===== src/rtl/regfile_pkg.sv =====
// Shared types and constants for the register-file port scheduler.
// Holds the scheduler state encoding and register-file geometry.
package regfile_pkg;

    typedef enum logic [2:0] {
        IDLE,
        RD_A,
        RD_B,
        RD_C,
        RESP
    } sched_state_e;

    localparam int NUM_GPR   = 32;
    localparam int PC_ADDR   = 32;
    localparam int GPR_IDX_W = 5;

endpackage


===== src/rtl/regfile_port_sched_if.sv =====
// Bundle of all scheduler channels: operand read request/response,
// writeback, PC update and the register-file port itself.
// slave  : the scheduler's view.
// master : the pipeline + register-file view.
interface regfile_port_sched_if #(
    parameter int ADDR_WIDTH = 6,
    parameter int DATA_WIDTH = 32
);
    logic                  rd_valid;
    logic                  rd_ready;
    logic [4:0]            rd_rs1;
    logic [4:0]            rd_rs2;
    logic                  rsp_valid;
    logic                  rsp_ready;
    logic [DATA_WIDTH-1:0] rsp_rs1_data;
    logic [DATA_WIDTH-1:0] rsp_rs2_data;
    logic                  wb_valid;
    logic                  wb_ready;
    logic [4:0]            wb_rd;
    logic [DATA_WIDTH-1:0] wb_data;
    logic                  pc_valid;
    logic                  pc_ready;
    logic [DATA_WIDTH-1:0] pc_data;
    logic [ADDR_WIDTH-1:0] rf_addr;
    logic                  rf_wen;
    logic                  rf_ren;
    logic [DATA_WIDTH-1:0] rf_wdata;
    logic [DATA_WIDTH-1:0] rf_rdata;

    modport slave (
        input  rd_valid, rd_rs1, rd_rs2, rsp_ready,
        input  wb_valid, wb_rd, wb_data,
        input  pc_valid, pc_data, rf_rdata,
        output rd_ready, rsp_valid, rsp_rs1_data, rsp_rs2_data,
        output wb_ready, pc_ready,
        output rf_addr, rf_wen, rf_ren, rf_wdata
    );

    modport master (
        output rd_valid, rd_rs1, rd_rs2, rsp_ready,
        output wb_valid, wb_rd, wb_data,
        output pc_valid, pc_data, rf_rdata,
        input  rd_ready, rsp_valid, rsp_rs1_data, rsp_rs2_data,
        input  wb_ready, pc_ready,
        input  rf_addr, rf_wen, rf_ren, rf_wdata
    );

endinterface


===== src/rtl/regfile_port_sched.sv =====
// Arbitrates the single register-file port between operand reads,
// GPR writeback and PC update.
// Ports: clk, rst_n (async active-low), bus (regfile_port_sched_if.slave).
module regfile_port_sched #(
    parameter int ADDR_WIDTH = 6,
    parameter int DATA_WIDTH = 32,
    parameter int PC_ADDR    = 32
) (
    input  logic                 clk,
    input  logic                 rst_n,
    regfile_port_sched_if.slave  bus
);
    import regfile_pkg::*;

    localparam int PAD_W = ADDR_WIDTH - GPR_IDX_W;

    sched_state_e          r_state;
    logic                  r_starve;
    logic [4:0]            r_rs1;
    logic [4:0]            r_rs2;
    logic [DATA_WIDTH-1:0] r_rs1_data;
    logic [DATA_WIDTH-1:0] r_rs2_data;

    logic w_rd_grant;
    logic w_wr_ok;
    logic w_wb_go;
    logic w_pc_go;
    logic w_wb_wen;
    logic w_rd_port;

    // Reads only start in IDLE; a denied read sets starve so it wins
    // the next IDLE cycle regardless of pending writes.
    always_comb begin
        w_rd_grant = rst_n && (r_state == IDLE) && bus.rd_valid &&
                     (r_starve || !(bus.wb_valid || bus.pc_valid));
        w_rd_port  = (r_state == RD_A) || (r_state == RD_B);
        w_wr_ok    = rst_n && !w_rd_port && !w_rd_grant;
        w_wb_go    = w_wr_ok && bus.wb_valid;
        w_pc_go    = w_wr_ok && bus.pc_valid && !bus.wb_valid;
        // x0 writes consume the slot but never reach the file
        w_wb_wen   = w_wb_go && (bus.wb_rd != 5'd0);
    end

    always_comb begin
        bus.rd_ready     = w_rd_grant;
        bus.wb_ready     = w_wb_go;
        bus.pc_ready     = w_pc_go;
        bus.rf_ren       = w_rd_port;
        bus.rf_wen       = w_wb_wen || w_pc_go;
        bus.rsp_valid    = (r_state == RESP);
        bus.rsp_rs1_data = r_rs1_data;
        bus.rsp_rs2_data = r_rs2_data;
        bus.rf_addr      = '0;
        bus.rf_wdata     = '0;
        unique case (1'b1)
            r_state == RD_A: bus.rf_addr = {{PAD_W{1'b0}}, r_rs1};
            r_state == RD_B: bus.rf_addr = {{PAD_W{1'b0}}, r_rs2};
            w_wb_wen: begin
                bus.rf_addr  = {{PAD_W{1'b0}}, bus.wb_rd};
                bus.rf_wdata = bus.wb_data;
            end
            w_pc_go: begin
                bus.rf_addr  = ADDR_WIDTH'(PC_ADDR);
                bus.rf_wdata = bus.pc_data;
            end
            default: ;
        endcase
    end

    always_ff @(posedge clk or negedge rst_n) begin
        if (!rst_n) begin
            r_state    <= IDLE;
            r_starve   <= 1'b0;
            r_rs1      <= '0;
            r_rs2      <= '0;
            r_rs1_data <= '0;
            r_rs2_data <= '0;
        end else begin
            case (r_state)
                IDLE: begin
                    if (w_rd_grant) begin
                        r_state  <= RD_A;
                        r_starve <= 1'b0;
                        r_rs1    <= bus.rd_rs1;
                        r_rs2    <= bus.rd_rs2;
                    end else if (bus.rd_valid) begin
                        r_starve <= 1'b1;
                    end
                end
                RD_A: r_state <= RD_B;
                RD_B: begin
                    // rdata here answers the RD_A read of rs1
                    r_rs1_data <= (r_rs1 == 5'd0) ? '0 : bus.rf_rdata;
                    r_state    <= RD_C;
                end
                RD_C: begin
                    r_rs2_data <= (r_rs2 == 5'd0) ? '0 : bus.rf_rdata;
                    r_state    <= RESP;
                end
                RESP: begin
                    if (bus.rsp_ready) r_state <= IDLE;
                end
                default: r_state <= IDLE;
            endcase
        end
    end

endmodule


===== src/flat_wrapper.sv =====
// flat-port wrapper written by rule: the top's interface ports become plain ports
module regfile_port_sched_flat import regfile_pkg::*;
#(
    parameter int ADDR_WIDTH = 6,
    parameter int DATA_WIDTH = 32,
    parameter int PC_ADDR    = 32
)
  (clk, rst_n, bus_rd_valid, bus_rd_rs1, bus_rd_rs2, bus_rsp_ready, bus_wb_valid, bus_wb_rd, bus_wb_data, bus_pc_valid, bus_pc_data, bus_rf_rdata, bus_rd_ready, bus_rsp_valid, bus_rsp_rs1_data, bus_rsp_rs2_data, bus_wb_ready, bus_pc_ready, bus_rf_addr, bus_rf_wen, bus_rf_ren, bus_rf_wdata);
  regfile_port_sched_if #(.ADDR_WIDTH(ADDR_WIDTH), .DATA_WIDTH(DATA_WIDTH)) bus_i ();
  input  logic clk;
  input  logic rst_n;
  input wire logic [$bits(bus_i.rd_valid)-1:0] bus_rd_valid;
  input wire logic [$bits(bus_i.rd_rs1)-1:0] bus_rd_rs1;
  input wire logic [$bits(bus_i.rd_rs2)-1:0] bus_rd_rs2;
  input wire logic [$bits(bus_i.rsp_ready)-1:0] bus_rsp_ready;
  input wire logic [$bits(bus_i.wb_valid)-1:0] bus_wb_valid;
  input wire logic [$bits(bus_i.wb_rd)-1:0] bus_wb_rd;
  input wire logic [$bits(bus_i.wb_data)-1:0] bus_wb_data;
  input wire logic [$bits(bus_i.pc_valid)-1:0] bus_pc_valid;
  input wire logic [$bits(bus_i.pc_data)-1:0] bus_pc_data;
  input wire logic [$bits(bus_i.rf_rdata)-1:0] bus_rf_rdata;
  output wire logic [$bits(bus_i.rd_ready)-1:0] bus_rd_ready;
  output wire logic [$bits(bus_i.rsp_valid)-1:0] bus_rsp_valid;
  output wire logic [$bits(bus_i.rsp_rs1_data)-1:0] bus_rsp_rs1_data;
  output wire logic [$bits(bus_i.rsp_rs2_data)-1:0] bus_rsp_rs2_data;
  output wire logic [$bits(bus_i.wb_ready)-1:0] bus_wb_ready;
  output wire logic [$bits(bus_i.pc_ready)-1:0] bus_pc_ready;
  output wire logic [$bits(bus_i.rf_addr)-1:0] bus_rf_addr;
  output wire logic [$bits(bus_i.rf_wen)-1:0] bus_rf_wen;
  output wire logic [$bits(bus_i.rf_ren)-1:0] bus_rf_ren;
  output wire logic [$bits(bus_i.rf_wdata)-1:0] bus_rf_wdata;
  assign bus_i.rd_valid = bus_rd_valid;
  assign bus_i.rd_rs1 = bus_rd_rs1;
  assign bus_i.rd_rs2 = bus_rd_rs2;
  assign bus_i.rsp_ready = bus_rsp_ready;
  assign bus_i.wb_valid = bus_wb_valid;
  assign bus_i.wb_rd = bus_wb_rd;
  assign bus_i.wb_data = bus_wb_data;
  assign bus_i.pc_valid = bus_pc_valid;
  assign bus_i.pc_data = bus_pc_data;
  assign bus_i.rf_rdata = bus_rf_rdata;
  assign bus_rd_ready = bus_i.rd_ready;
  assign bus_rsp_valid = bus_i.rsp_valid;
  assign bus_rsp_rs1_data = bus_i.rsp_rs1_data;
  assign bus_rsp_rs2_data = bus_i.rsp_rs2_data;
  assign bus_wb_ready = bus_i.wb_ready;
  assign bus_pc_ready = bus_i.pc_ready;
  assign bus_rf_addr = bus_i.rf_addr;
  assign bus_rf_wen = bus_i.rf_wen;
  assign bus_rf_ren = bus_i.rf_ren;
  assign bus_rf_wdata = bus_i.rf_wdata;
  regfile_port_sched #(.ADDR_WIDTH(ADDR_WIDTH), .DATA_WIDTH(DATA_WIDTH), .PC_ADDR(PC_ADDR)) u_core (.clk(clk), .rst_n(rst_n), .bus(bus_i));
endmodule

===== config.mk =====
export PLATFORM = asap7
export DESIGN_NAME = regfile_port_sched_flat
export DESIGN_NICKNAME = d
export VERILOG_FILES = /design/src/rtl/regfile_pkg.sv /design/src/rtl/regfile_port_sched_if.sv /design/src/rtl/regfile_port_sched.sv /design/src/flat_wrapper.sv
export SDC_FILE = /design/constraint.sdc
export NUM_CORES = 1
export LEC_CHECK = 0
export BUFFER_PORTS_ARGS = -buffer_cell BUFx3_ASAP7_75t_R
export CAP_MARGIN = 10
export CORE_UTILIZATION = 47
export CORNER = TC
export DETAILED_ROUTE_END_ITERATION = 16
export GPL_TIMING_DRIVEN = 0
export HOLD_SLACK_MARGIN = 5.0
export PLACE_DENSITY = 0.84
export SLEW_MARGIN = 20
export SYNTH_ARGS = -nofsm -noshare
export SYNTH_HDL_FRONTEND = slang
export SYNTH_SLANG_ARGS = --single-unit

===== constraint.sdc =====
# times in ps, capacitances in fF
create_clock -name clk -period 330 [get_ports clk]
set_input_delay 33 -clock clk [delete_from_list [all_inputs] [get_ports clk]]
set_output_delay 33 -clock clk [all_outputs]
set_load 0.5 [all_outputs]

==> results.toml, run 1 <==
[status]
status = "complete, but fails checks"
violations = "setup timing"

[worst_setup_path]
worst-setup-path-type = "flop to output pin"
r2r_start = "u_core.r_state[1]"
crit_path_max_fanout = 10
timing.rr.end = "u_core.bus.rsp_rs2_data[13]"
rrSetupSlack_ps = 49
arrival_ps = 333
cp.required_ps = 297
start_kind = "flop"
r2r_cells = 6
end_kind = "output pin"

[timing]
fin_crit_ps = 366
hold_viol = 0
worst_pin_slew_ps = 158
relSlewSlack_pct = 50.6
skew_ps = 4.16
final_max_slew_viol_count = 0
rsz0062_at_grt = "yes"
fin_tns_setup_ps = -1189
worst_slack_ps = -36.5
setup_viol = 41
timing.fmax_mhz = 2730
fin_crit_sh_pct = 111

[synthesis]
synth_seq_cells = 78
yosys.cell_types.count = 28
synth_top_area_share_pct = 55.2
synth_area_leaders = "DFFASRHQNx1 (55%), AO22x1 (16%), AO32x2 (6.9%), INVx1 (6.7%), BUFx2 (2.9%)"
avgSynthCellArea_sq_um = 0.161
netlist_area_sq_um = 53.6
yosysSeqAreaShare_pct = 55.2
synthArstFlopShare_pct = 100
synth-main-ff-cell = "DFFASRHQNx1"
synth_warnings = 1
ys_top_cells_by_count = "INVx1 (82), DFFASRHQNx1 (78), AO22x1 (64)"
netlist_instances = 332
yosys.area.top_type = "DFFASRHQNx1"
yosysMostFrequentCell = "INVx1"

[routing]
via_per_inst = 6.59
drcViolationCount = 0
vias = 5389
dr.pass1.iters = 4
drt_iter0_drc = 72
finalWirelength_um = 1730
antenna_left = 0
route.detailed.wl_per_inst_um = 2.11

[power_and_ir_drop]
power_density_nw_per_um2 = 16400
power.leakage_nw = 69.3
vdd_drop_max_mv = 9.26

[global_routing]
grt_util_all_layers_pct = 12.9
grt-ovfl-total = 0
m3_usage_pct = 24.3
grt_pass1_vias = 5187
grt_pass1_wl_um = 2650
grt.busiest_layer = "M2"
grt_max_degree = 79
gr-usage-m4_pct = 5.72
m2_usage_pct = 27.9

[place]
hpwlAfterDp_um = 1260
io_buffers = 224
place_ws_ps = -70.1
gp_congestion = 0.709

[clocking]
insertion_delay_ps = 64
clockBufferDepth = 2
htreeDepth = 3
cts.sink_count = 78
cts_tree = "done"
cts_buffers = 9
root_buffer = "BUFx4"
clk_pin_slew_worst_paths_ps = 27

[die]
core_sq_um = 112
fp.dieArea_sq_um = 161
die_x_um = 12.7
rows = 39
start_util_pct = 47.8
die_height_um = 12.7
ios = 225

[job]
maxCapViolations = 0

[cells_and_area]
syn_to_final_growth_pct = 64.5
diodes = 0
drive_gt1_share_pct = 54.1
fin_nets = 852

[min_path]
hold_class = "primary input to async pin"
==> cells in the final DEF (no fill, tap or decap), types with 2 or more instances in the layout <==
cell and count:
AND3x1 12, AND5x2 2, AO21x1 11, AO222x2 5, AO22x1 64, AO32x1 4
AO32x2 28, BUFx2 97, BUFx3 234, BUFx4 9, BUFx6f 8, DFFASRHQNx1 78
INVx1 82, INVx4 2, INVx6 2, NAND2x2 2, NOR2x1 2, OA21x2 2
OAI21x1 2, TIEHIx1 78
==> worst max-delay path, cell delays in order (launching register included) <==
cell and delay [ps]:
DFFASRHQNx1 66, BUFx6f 25, XOR2x2 29, NAND2x2 17, AND5x2 53, BUFx6f 27
AO32x2 32, BUFx3 18
==> flip-flops by register name (all words and copies together), names as in the netlist <==
name / cells
u_core.r_state: 3
u_core.r_rs1: 5
u_core.r_rs2: 5
u_core.r_starve: 1
u_core.bus.rsp_rs2_data: 32
u_core.bus.rsp_rs1_data: 32
==> per-stage QoR <==
| stage | total power, W | hold slack, ps | util, % | cell area (sq um) | cells |
|---|---|---|---|---|---|
| finish | 0.00144 | 11.1 | 78.6 | 88.1 | 818 |
| global route | 0.00149 | 10.6 | 78.6 | 88.1 | 818 |
| CTS | 0.00142 | 12.1 | 78.3 | 87.7 | 816 |
| detailed placement | 0.00120 | 44.3 | 70.3 | 78.8 | 711 |
| global placement | 0.00119 | 44.0 | 70.3 | 78.8 | 711 |
| floorplan | 0.000880 | 11.8 | - | 56.9 | 409 |
==> where the power goes <==
part | switching [W] | internal, W | leakage (nW)
clock network | 0.000109 | 0.0000738 | 2.20
registers | 0.0000432 | 0.000442 | 12.9
logic | 0.000331 | 0.000441 | 54.2
==> what timing repair did <==
item / 4_1_cts / 5_1_grt
endpoints found under the hold margin: 154 / 0
hold buffers: 80 / 0
pin swaps: 9 / 14
setup buffers: 8 / 3
endpoints found under the setup margin: 42 / 42
cloned: 1 / 1
==> how the worst max path moves through the flow <==
stage,cells past startpoint,from,to
finish,7,u_core.r_state[1],bus_rf_wdata[20]
CTS,8,u_core.r_state[1],bus_rf_wdata[23]
floorplan,6,u_core.r_state[0],bus_rf_wdata[23]
global route,8,u_core.r_state[1],bus_rf_addr[3]
global placement,7,rst_n,bus_rf_wdata[18]
detailed placement,7,rst_n,bus_rf_wdata[18]
==> metal layers <==
metal | wire length [um] | vias up
M1 | - | 1908
M2 | 529 | 2739
M3 | 798 | 578
M4 | 259 | 164
M5 | 139 | 0
M6 | 0 | 0
M7 | 0 | -
==> kinds of logic (layout without fill, tap and decap cells) <==
group / after synthesis / in the layout / share of synthesized area (%)
AND/OR/NAND/NOR: 26 / 26 / 5.34
other: 1 / 78 / 0.0817
flip-flops: 78 / 78 / 55.2
AO/OA/AOI/OAI: 117 / 117 / 27.9
XOR/XNOR: 1 / 1 / 0.299
buffers and inverters: 109 / 440 / 11.2
==> final cells by class <==
cell class | count | area, sq um
Buffer | 26 | 2.48
Clock inverter | 6 | 0.860
Tie cell | 78 | 3.41
Tap cell | 78 | 2.27
Multi-Input combinational cell | 144 | 18.0
Fill cell | 518 | 23.9
Inverter | 82 | 3.59
Sequential cell | 78 | 29.6
Timing Repair Buffer | 316 | 26.8
Clock buffer | 10 | 1.12
(Power assumes the default switching activity.)
==> inputs of run 2 (changes only) <==
--- a/config.mk
+++ b/config.mk
@@ -9,6 +9,7 @@
 export CAP_MARGIN = 10
 export CORE_UTILIZATION = 47
 export CORNER = TC
+export CTS_BUF_LIST = BUFx16f_ASAP7_75t_R
 export DETAILED_ROUTE_END_ITERATION = 16
 export GPL_TIMING_DRIVEN = 0
 export HOLD_SLACK_MARGIN = 5.0
==> run 2 against run 1 <==
  * The flow still finishes with violations (setup timing)
  * Register-to-register slack better by 6 ps
  * Sequential share of layout area rose by 1.4 points
  * Power increased by 8.7%
  * Combinational power is 3.5% lower
  * Clock-buffer cell count decreased by 1
  * Design area fell by 3.9%
  * Via count is 7.0% lower
  * Clock power is 81% higher
  * Maximum frequency up 8.2%
  * Hold slack got worse by 6.0 ps
  * Core utilization down 3.0 points
  * Critical endpoint is now bus_rf_wdata[29]
==> results.toml, run 2 (synthesis gave the netlist of run 1 again) <==
[worst_setup_path]
arrival_ps = 306
cp.required_ps = 297
crit_path_max_fanout = 10
max_stage_delay_ps = 59
worst-setup-path-type = "flop to output pin"
r2r_cells = 6
start_kind = "flop"
timing.critical_path.mode_cell = "BUFx6f"
slowest_stage = "DFFASRHQNx1"
end_kind = "output pin"
crit_chain = "BUFx6f, AND5x2, NAND2x2, AND4x2, BUFx6f, BUFx12f, AO32x2, BUFx3"

[power_and_ir_drop]
power_density_nw_per_um2 = 18500
pwr-share-clk_pct = 21.2
seq_power_share_pct = 31.2
intPower_w = 0.00107
pwr-share-comb_pct = 47.6
vdd_drop_max_mv = 8.56
p_total_w = 0.00157
p_sw_share_pct = 31.6
p_sw_w = 0.000494
power.leakage_nw = 67.2

[clocking]
clockBufferDepth = 2
cts_buffers = 9
cts_tree = "done"
htreeDepth = 3
insertion_delay_ps = 47
clk_pin_slew_worst_paths_ps = 12
root_buffer = "BUFx16f"
cts.sink_count = 78

[place]
gp_congestion = 0.709
placed_area_sq_um = 78.8
hpwlAfterDp_um = 1260
io_buffers = 224
dp_cells = 711

[die]
start_util_pct = 47.8
rows = 39
fp.dieArea_sq_um = 161
die_x_um = 12.7
die_height_um = 12.7
ios = 225
core_sq_um = 112

[timing]
worst_pin_slew_ps = 127
fin_tns_setup_ps = -148
rsz0062_at_grt = "yes"
setup_viol = 29
fin_crit_sh_pct = 103
timing.fmax_mhz = 2950
skew_ps = 3.61
relSlewSlack_pct = 60.2
hold_viol = 0
fin_crit_ps = 339
worst_slack_ps = -8.62
final_max_slew_viol_count = 0

[job]
maxCapViolations = 0

[cells_and_area]
fin_nets = 783
syn_to_final_growth_pct = 58.1
drive_gt1_share_pct = 49.3
final_cells = 749
design_area_sq_um = 84.7
fillers = 549
layout_commonest_cell = "BUFx3"
diodes = 0
seq_area_sq_um = 29.6
final_cell_mix = "BUFx3 (233), INVx1 (82), DFFASRHQNx1 (78), TIEHIx1 (78), AO22x1 (64)"
multi_input_area_sq_um = 18.0

[routing]
drt_iter0_drc = 76
dr.pass1.iters = 4
drcViolationCount = 0
antenna_left = 0
finalWirelength_um = 1630
via_per_inst = 6.69
route.detailed.wl_per_inst_um = 2.17
vias = 5012

[min_path]
hold_class = "primary input to flop"
hold-path-cell-count = 2

[global_routing]
grt-ovfl-total = 0
grt_pass1_wl_um = 2480
grt_pass1_vias = 4829
grt_max_degree = 67
grt_util_all_layers_pct = 12.1

[status]
status = "complete, but fails checks"
violations = "setup timing"
==> run 2: cell types whose count changed in the layout (fill, tap and decap cells not counted) <==
cell	delta
BUFx2	-65
BUFx6f	-2
BUFx4	-9
BUFx5	-1
BUFx3	-1
INVx2	+1
BUFx16f	+9
BUFx10	-1
==> run 2: worst paths after layout <==
kind	from	endpoint	slack, ps
setup / recovery	u_core.r_state[1]	bus_rf_wdata[29]	-9
hold / removal	bus_rf_rdata[27]	u_core.bus.rsp_rs2_data[27]	5
setup reg to reg	u_core.r_state[1]	u_core.bus.rsp_rs2_data[25]	55
hold reg to reg	u_core.bus.rsp_rs1_data[23]	u_core.bus.rsp_rs1_data[23]	71
max in group asynchronous	rst_n	u_core.bus.rsp_rs1_data[25]	275
min in group asynchronous	rst_n	u_core.bus.rsp_rs2_data[4]	7
==> run 2: stage by stage <==
| stage | setup WS, ps | hold WS (ps) | utilization (%) |
|---|---|---|---|
| 2_1_floorplan | 52.7 | 11.8 | - |
| 3_3_place_gp | -67.4 | 44.0 | 70.3 |
| 3_5_place_dp | -70.1 | 44.3 | 70.3 |
| 4_1_cts | -8.42 | 5.05 | 75.1 |
| 5_1_grt | -16.7 | 5.01 | 75.6 |
| 6_report | -8.62 | 5.09 | 75.6 |
==> run 2: critical path, delay by kind of cell, from the launching register on <==
| kind | cells | cell delay [ps] |
|---|---|---|
| AND/OR/NAND/NOR | 3 | 87 |
| buffers and inverters | 4 | 82 |
| AO/OA/AOI/OAI | 1 | 28 |
| flip-flops | 1 | 59 |
==> run 2: area by class of cell <==
class | instances | share of cell area [%]
Tap cell | 78 | 2.69
Sequential cell | 78 | 34.9
Timing Repair Buffer | 246 | 25.4
Tie cell | 78 | 4.03
Inverter | 82 | 4.24
Buffer | 27 | 3.00
Clock inverter | 7 | 1.08
Clock buffer | 9 | 3.41
Multi-Input combinational cell | 144 | 21.3
==> run 2: power groups by stage <==
stage	sequential [W]	combinational [W]	clock [W]
2_1_floorplan	0.000490	0.000390	0
3_3_place_gp	0.000494	0.000698	0
6_report	0.000488	0.000745	0.000331
3_5_place_dp	0.000496	0.000708	0
4_1_cts	0.000489	0.000739	0.000333
5_1_grt	0.000493	0.000784	0.000340
==> run 2: repair_timing <==
action,CTS,global route
setup endpoints to repair,42,36
hold buffers,6,6
pin swaps,6,6
hold endpoints to repair,17,6
setup buffers,8,1
gates cloned,1,0
==> run 2: per-layer routing <==
layer / vias up / track usage (%) / wire (um)
M4: 157 / 6.11 / 260
M3: 535 / 21.8 / 717
M2: 2550 / 26.5 / 514
M6: 0 / 0 / 0
M5: 0 / 5.88 / 134
M7: - / 0 / 0
M1: 1770 / - / -
==> inputs of run 3 (changes only) <==
--- a/config.mk
+++ b/config.mk
@@ -13,7 +13,9 @@
 export DETAILED_ROUTE_END_ITERATION = 16
 export GPL_TIMING_DRIVEN = 0
 export HOLD_SLACK_MARGIN = 5.0
+export MAX_ROUTING_LAYER = M5
 export PLACE_DENSITY = 0.84
+export SKIP_LAST_GASP = 1
 export SLEW_MARGIN = 20
 export SYNTH_ARGS = -nofsm -noshare
 export SYNTH_HDL_FRONTEND = slang
==> run 3 against run 2 <==
  * Non-clock buffer count is 1 higher
  * Core utilization increased by 0.065 points
  * Largest cell class unchanged
  * The run still ends with setup timing unresolved
  * Die area unchanged
  * Clock-buffer cell count is the same
  * Design area barely moved
  * Critical path type unchanged
  * First-iteration DRC count is 2.6% higher
==> results.toml, run 3 (synthesis gave the netlist of run 1 again) <==
[die]
die_height_um = 12.7
core_sq_um = 112
ios = 225
start_util_pct = 47.8
fp.dieArea_sq_um = 161
die_x_um = 12.7
rows = 39

[routing]
finalWirelength_um = 1630
dr.pass1.iters = 3
vias = 4999
route.detailed.wl_per_inst_um = 2.17
antenna_left = 0
drcViolationCount = 0
via_per_inst = 6.67
drt_iter0_drc = 78

[clocking]
cts.sink_count = 78
clockBufferDepth = 2
cts_buffers = 9
clk_pin_slew_worst_paths_ps = 12
htreeDepth = 3
insertion_delay_ps = 47
cts_tree = "done"
root_buffer = "BUFx16f"

[place]
hpwlAfterDp_um = 1260
dp_cells = 711
io_buffers = 224
gp_congestion = 0.778

[power_and_ir_drop]
power_density_nw_per_um2 = 18500
power.leakage_nw = 67.3
vdd_drop_max_mv = 8.55

[worst_setup_path]
end_kind = "output pin"
worst-setup-path-type = "flop to output pin"
arrival_ps = 305
rrSetupSlack_ps = 58
cp.required_ps = 297
r2r_start = "u_core.r_state[1]"
crit_path_max_fanout = 10
r2r_cells = 6
start_kind = "flop"
timing.rr.end = "u_core.bus.rsp_rs2_data[28]"

[cells_and_area]
diodes = 0
layout_commonest_cell = "BUFx3"
final_cell_mix = "BUFx3 (233), INVx1 (82), DFFASRHQNx1 (78), TIEHIx1 (78), AO22x1 (64)"
syn_to_final_growth_pct = 58.3
drive_gt1_share_pct = 49.4
fin_util_pct = 75.7
fin_nets = 784
final_cells = 750

[timing]
hold_viol = 0
fin_crit_ps = 338
rsz0062_at_grt = "yes"
setup_viol = 29
relSlewSlack_pct = 61.6
timing.fmax_mhz = 2960
worst_pin_slew_ps = 123
skew_ps = 3.80
final_max_slew_viol_count = 0
fin_crit_sh_pct = 102
worst_slack_ps = -7.72

[global_routing]
grt_pass1_wl_um = 2500
grt.busiest_layer = "M2"
m3_usage_pct = 22.0
grt_pass1_vias = 4836
grt-ovfl-total = 0
grt_max_degree = 67
gr-usage-m4_pct = 5.55
m2_usage_pct = 27.1
grt_util_all_layers_pct = 15.8

[min_path]
holdPathEnd = "u_core.bus.rsp_rs1_data[3]"
hold_class = "primary input to flop"
hold_start = "bus_rf_rdata[3]"
hold-path-cell-count = 2

[job]
maxCapViolations = 0

[status]
violations = "setup timing"
status = "complete, but fails checks"
## run 3: power by group
group | switching (W) | internal [W] | leakage [nW]
registers | 0.0000420 | 0.000446 | 12.9
logic | 0.000320 | 0.000425 | 48.8
clock network | 0.000130 | 0.000200 | 5.47
total | 0.000493 | 0.00107 | 67.3
## run 3: worst max-delay path by stage
stage               slack [ps]          endpoint              start
finish                      -8  bus_rf_wdata[23]  u_core.r_state[1]
floorplan                   53  bus_rf_wdata[23]  u_core.r_state[0]
detailed placement         -70  bus_rf_wdata[18]              rst_n
global route               -17  bus_rf_wdata[23]  u_core.r_state[1]
global placement           -68  bus_rf_wdata[18]              rst_n
CTS                         -9  bus_rf_wdata[23]  u_core.r_state[1]
## run 3: final cells by class
| cell class | count | area (sq um) |
|---|---|---|
| sequential | 78 | 29.6 |
| multi-input combinational | 144 | 18.0 |
| timing repair buffer | 247 | 21.6 |
| tie | 78 | 3.41 |
| clock buffer | 9 | 2.89 |
| buffer | 27 | 2.54 |
| tap | 78 | 2.27 |
| fill | 552 | 27.3 |
| inverter | 82 | 3.59 |
| clock inverter | 7 | 0.919 |
## run 3: per-stage QoR
stage | setup slack [ps] | cell area (sq um) | hold slack (ps) | TNS, ps | power, W
after detailed placement | -70.3 | 78.8 | 44.3 | -2415 | 0.00120
after global placement | -67.5 | 78.8 | 44.0 | -2363 | 0.00119
after global routing | -16.7 | 84.8 | 5.07 | -382 | 0.00162
after floorplan | 52.7 | 56.9 | 11.8 | 0 | 0.000880
final | -7.72 | 84.8 | 5.69 | -116 | 0.00156
after CTS | -8.57 | 84.2 | 5.11 | -187 | 0.00156
## run 3: layer usage
layer	part of all wire, %	wire [um]
M6	0	0
M2	33	539
M5	8.0	130
M4	15	240
M3	44	720
M7	0	0
## run 3: worst max-delay path, stage by stage, from the launching register on
cell	delay [ps]
DFFASRHQNx1	59
BUFx6f	24
AND5x2	29
NAND2x2	14
AND4x2	44
BUFx6f	23
BUFx12f	18
AO32x2	28
BUFx3	17
## run 3: repair_timing
item                       4_1_cts  5_1_grt
gates cloned                     1        0
hold endpoints to repair        18        6
pin swaps                        6        5
hold buffers                     7        6
setup endpoints to repair       42       36
setup buffers                    8        1
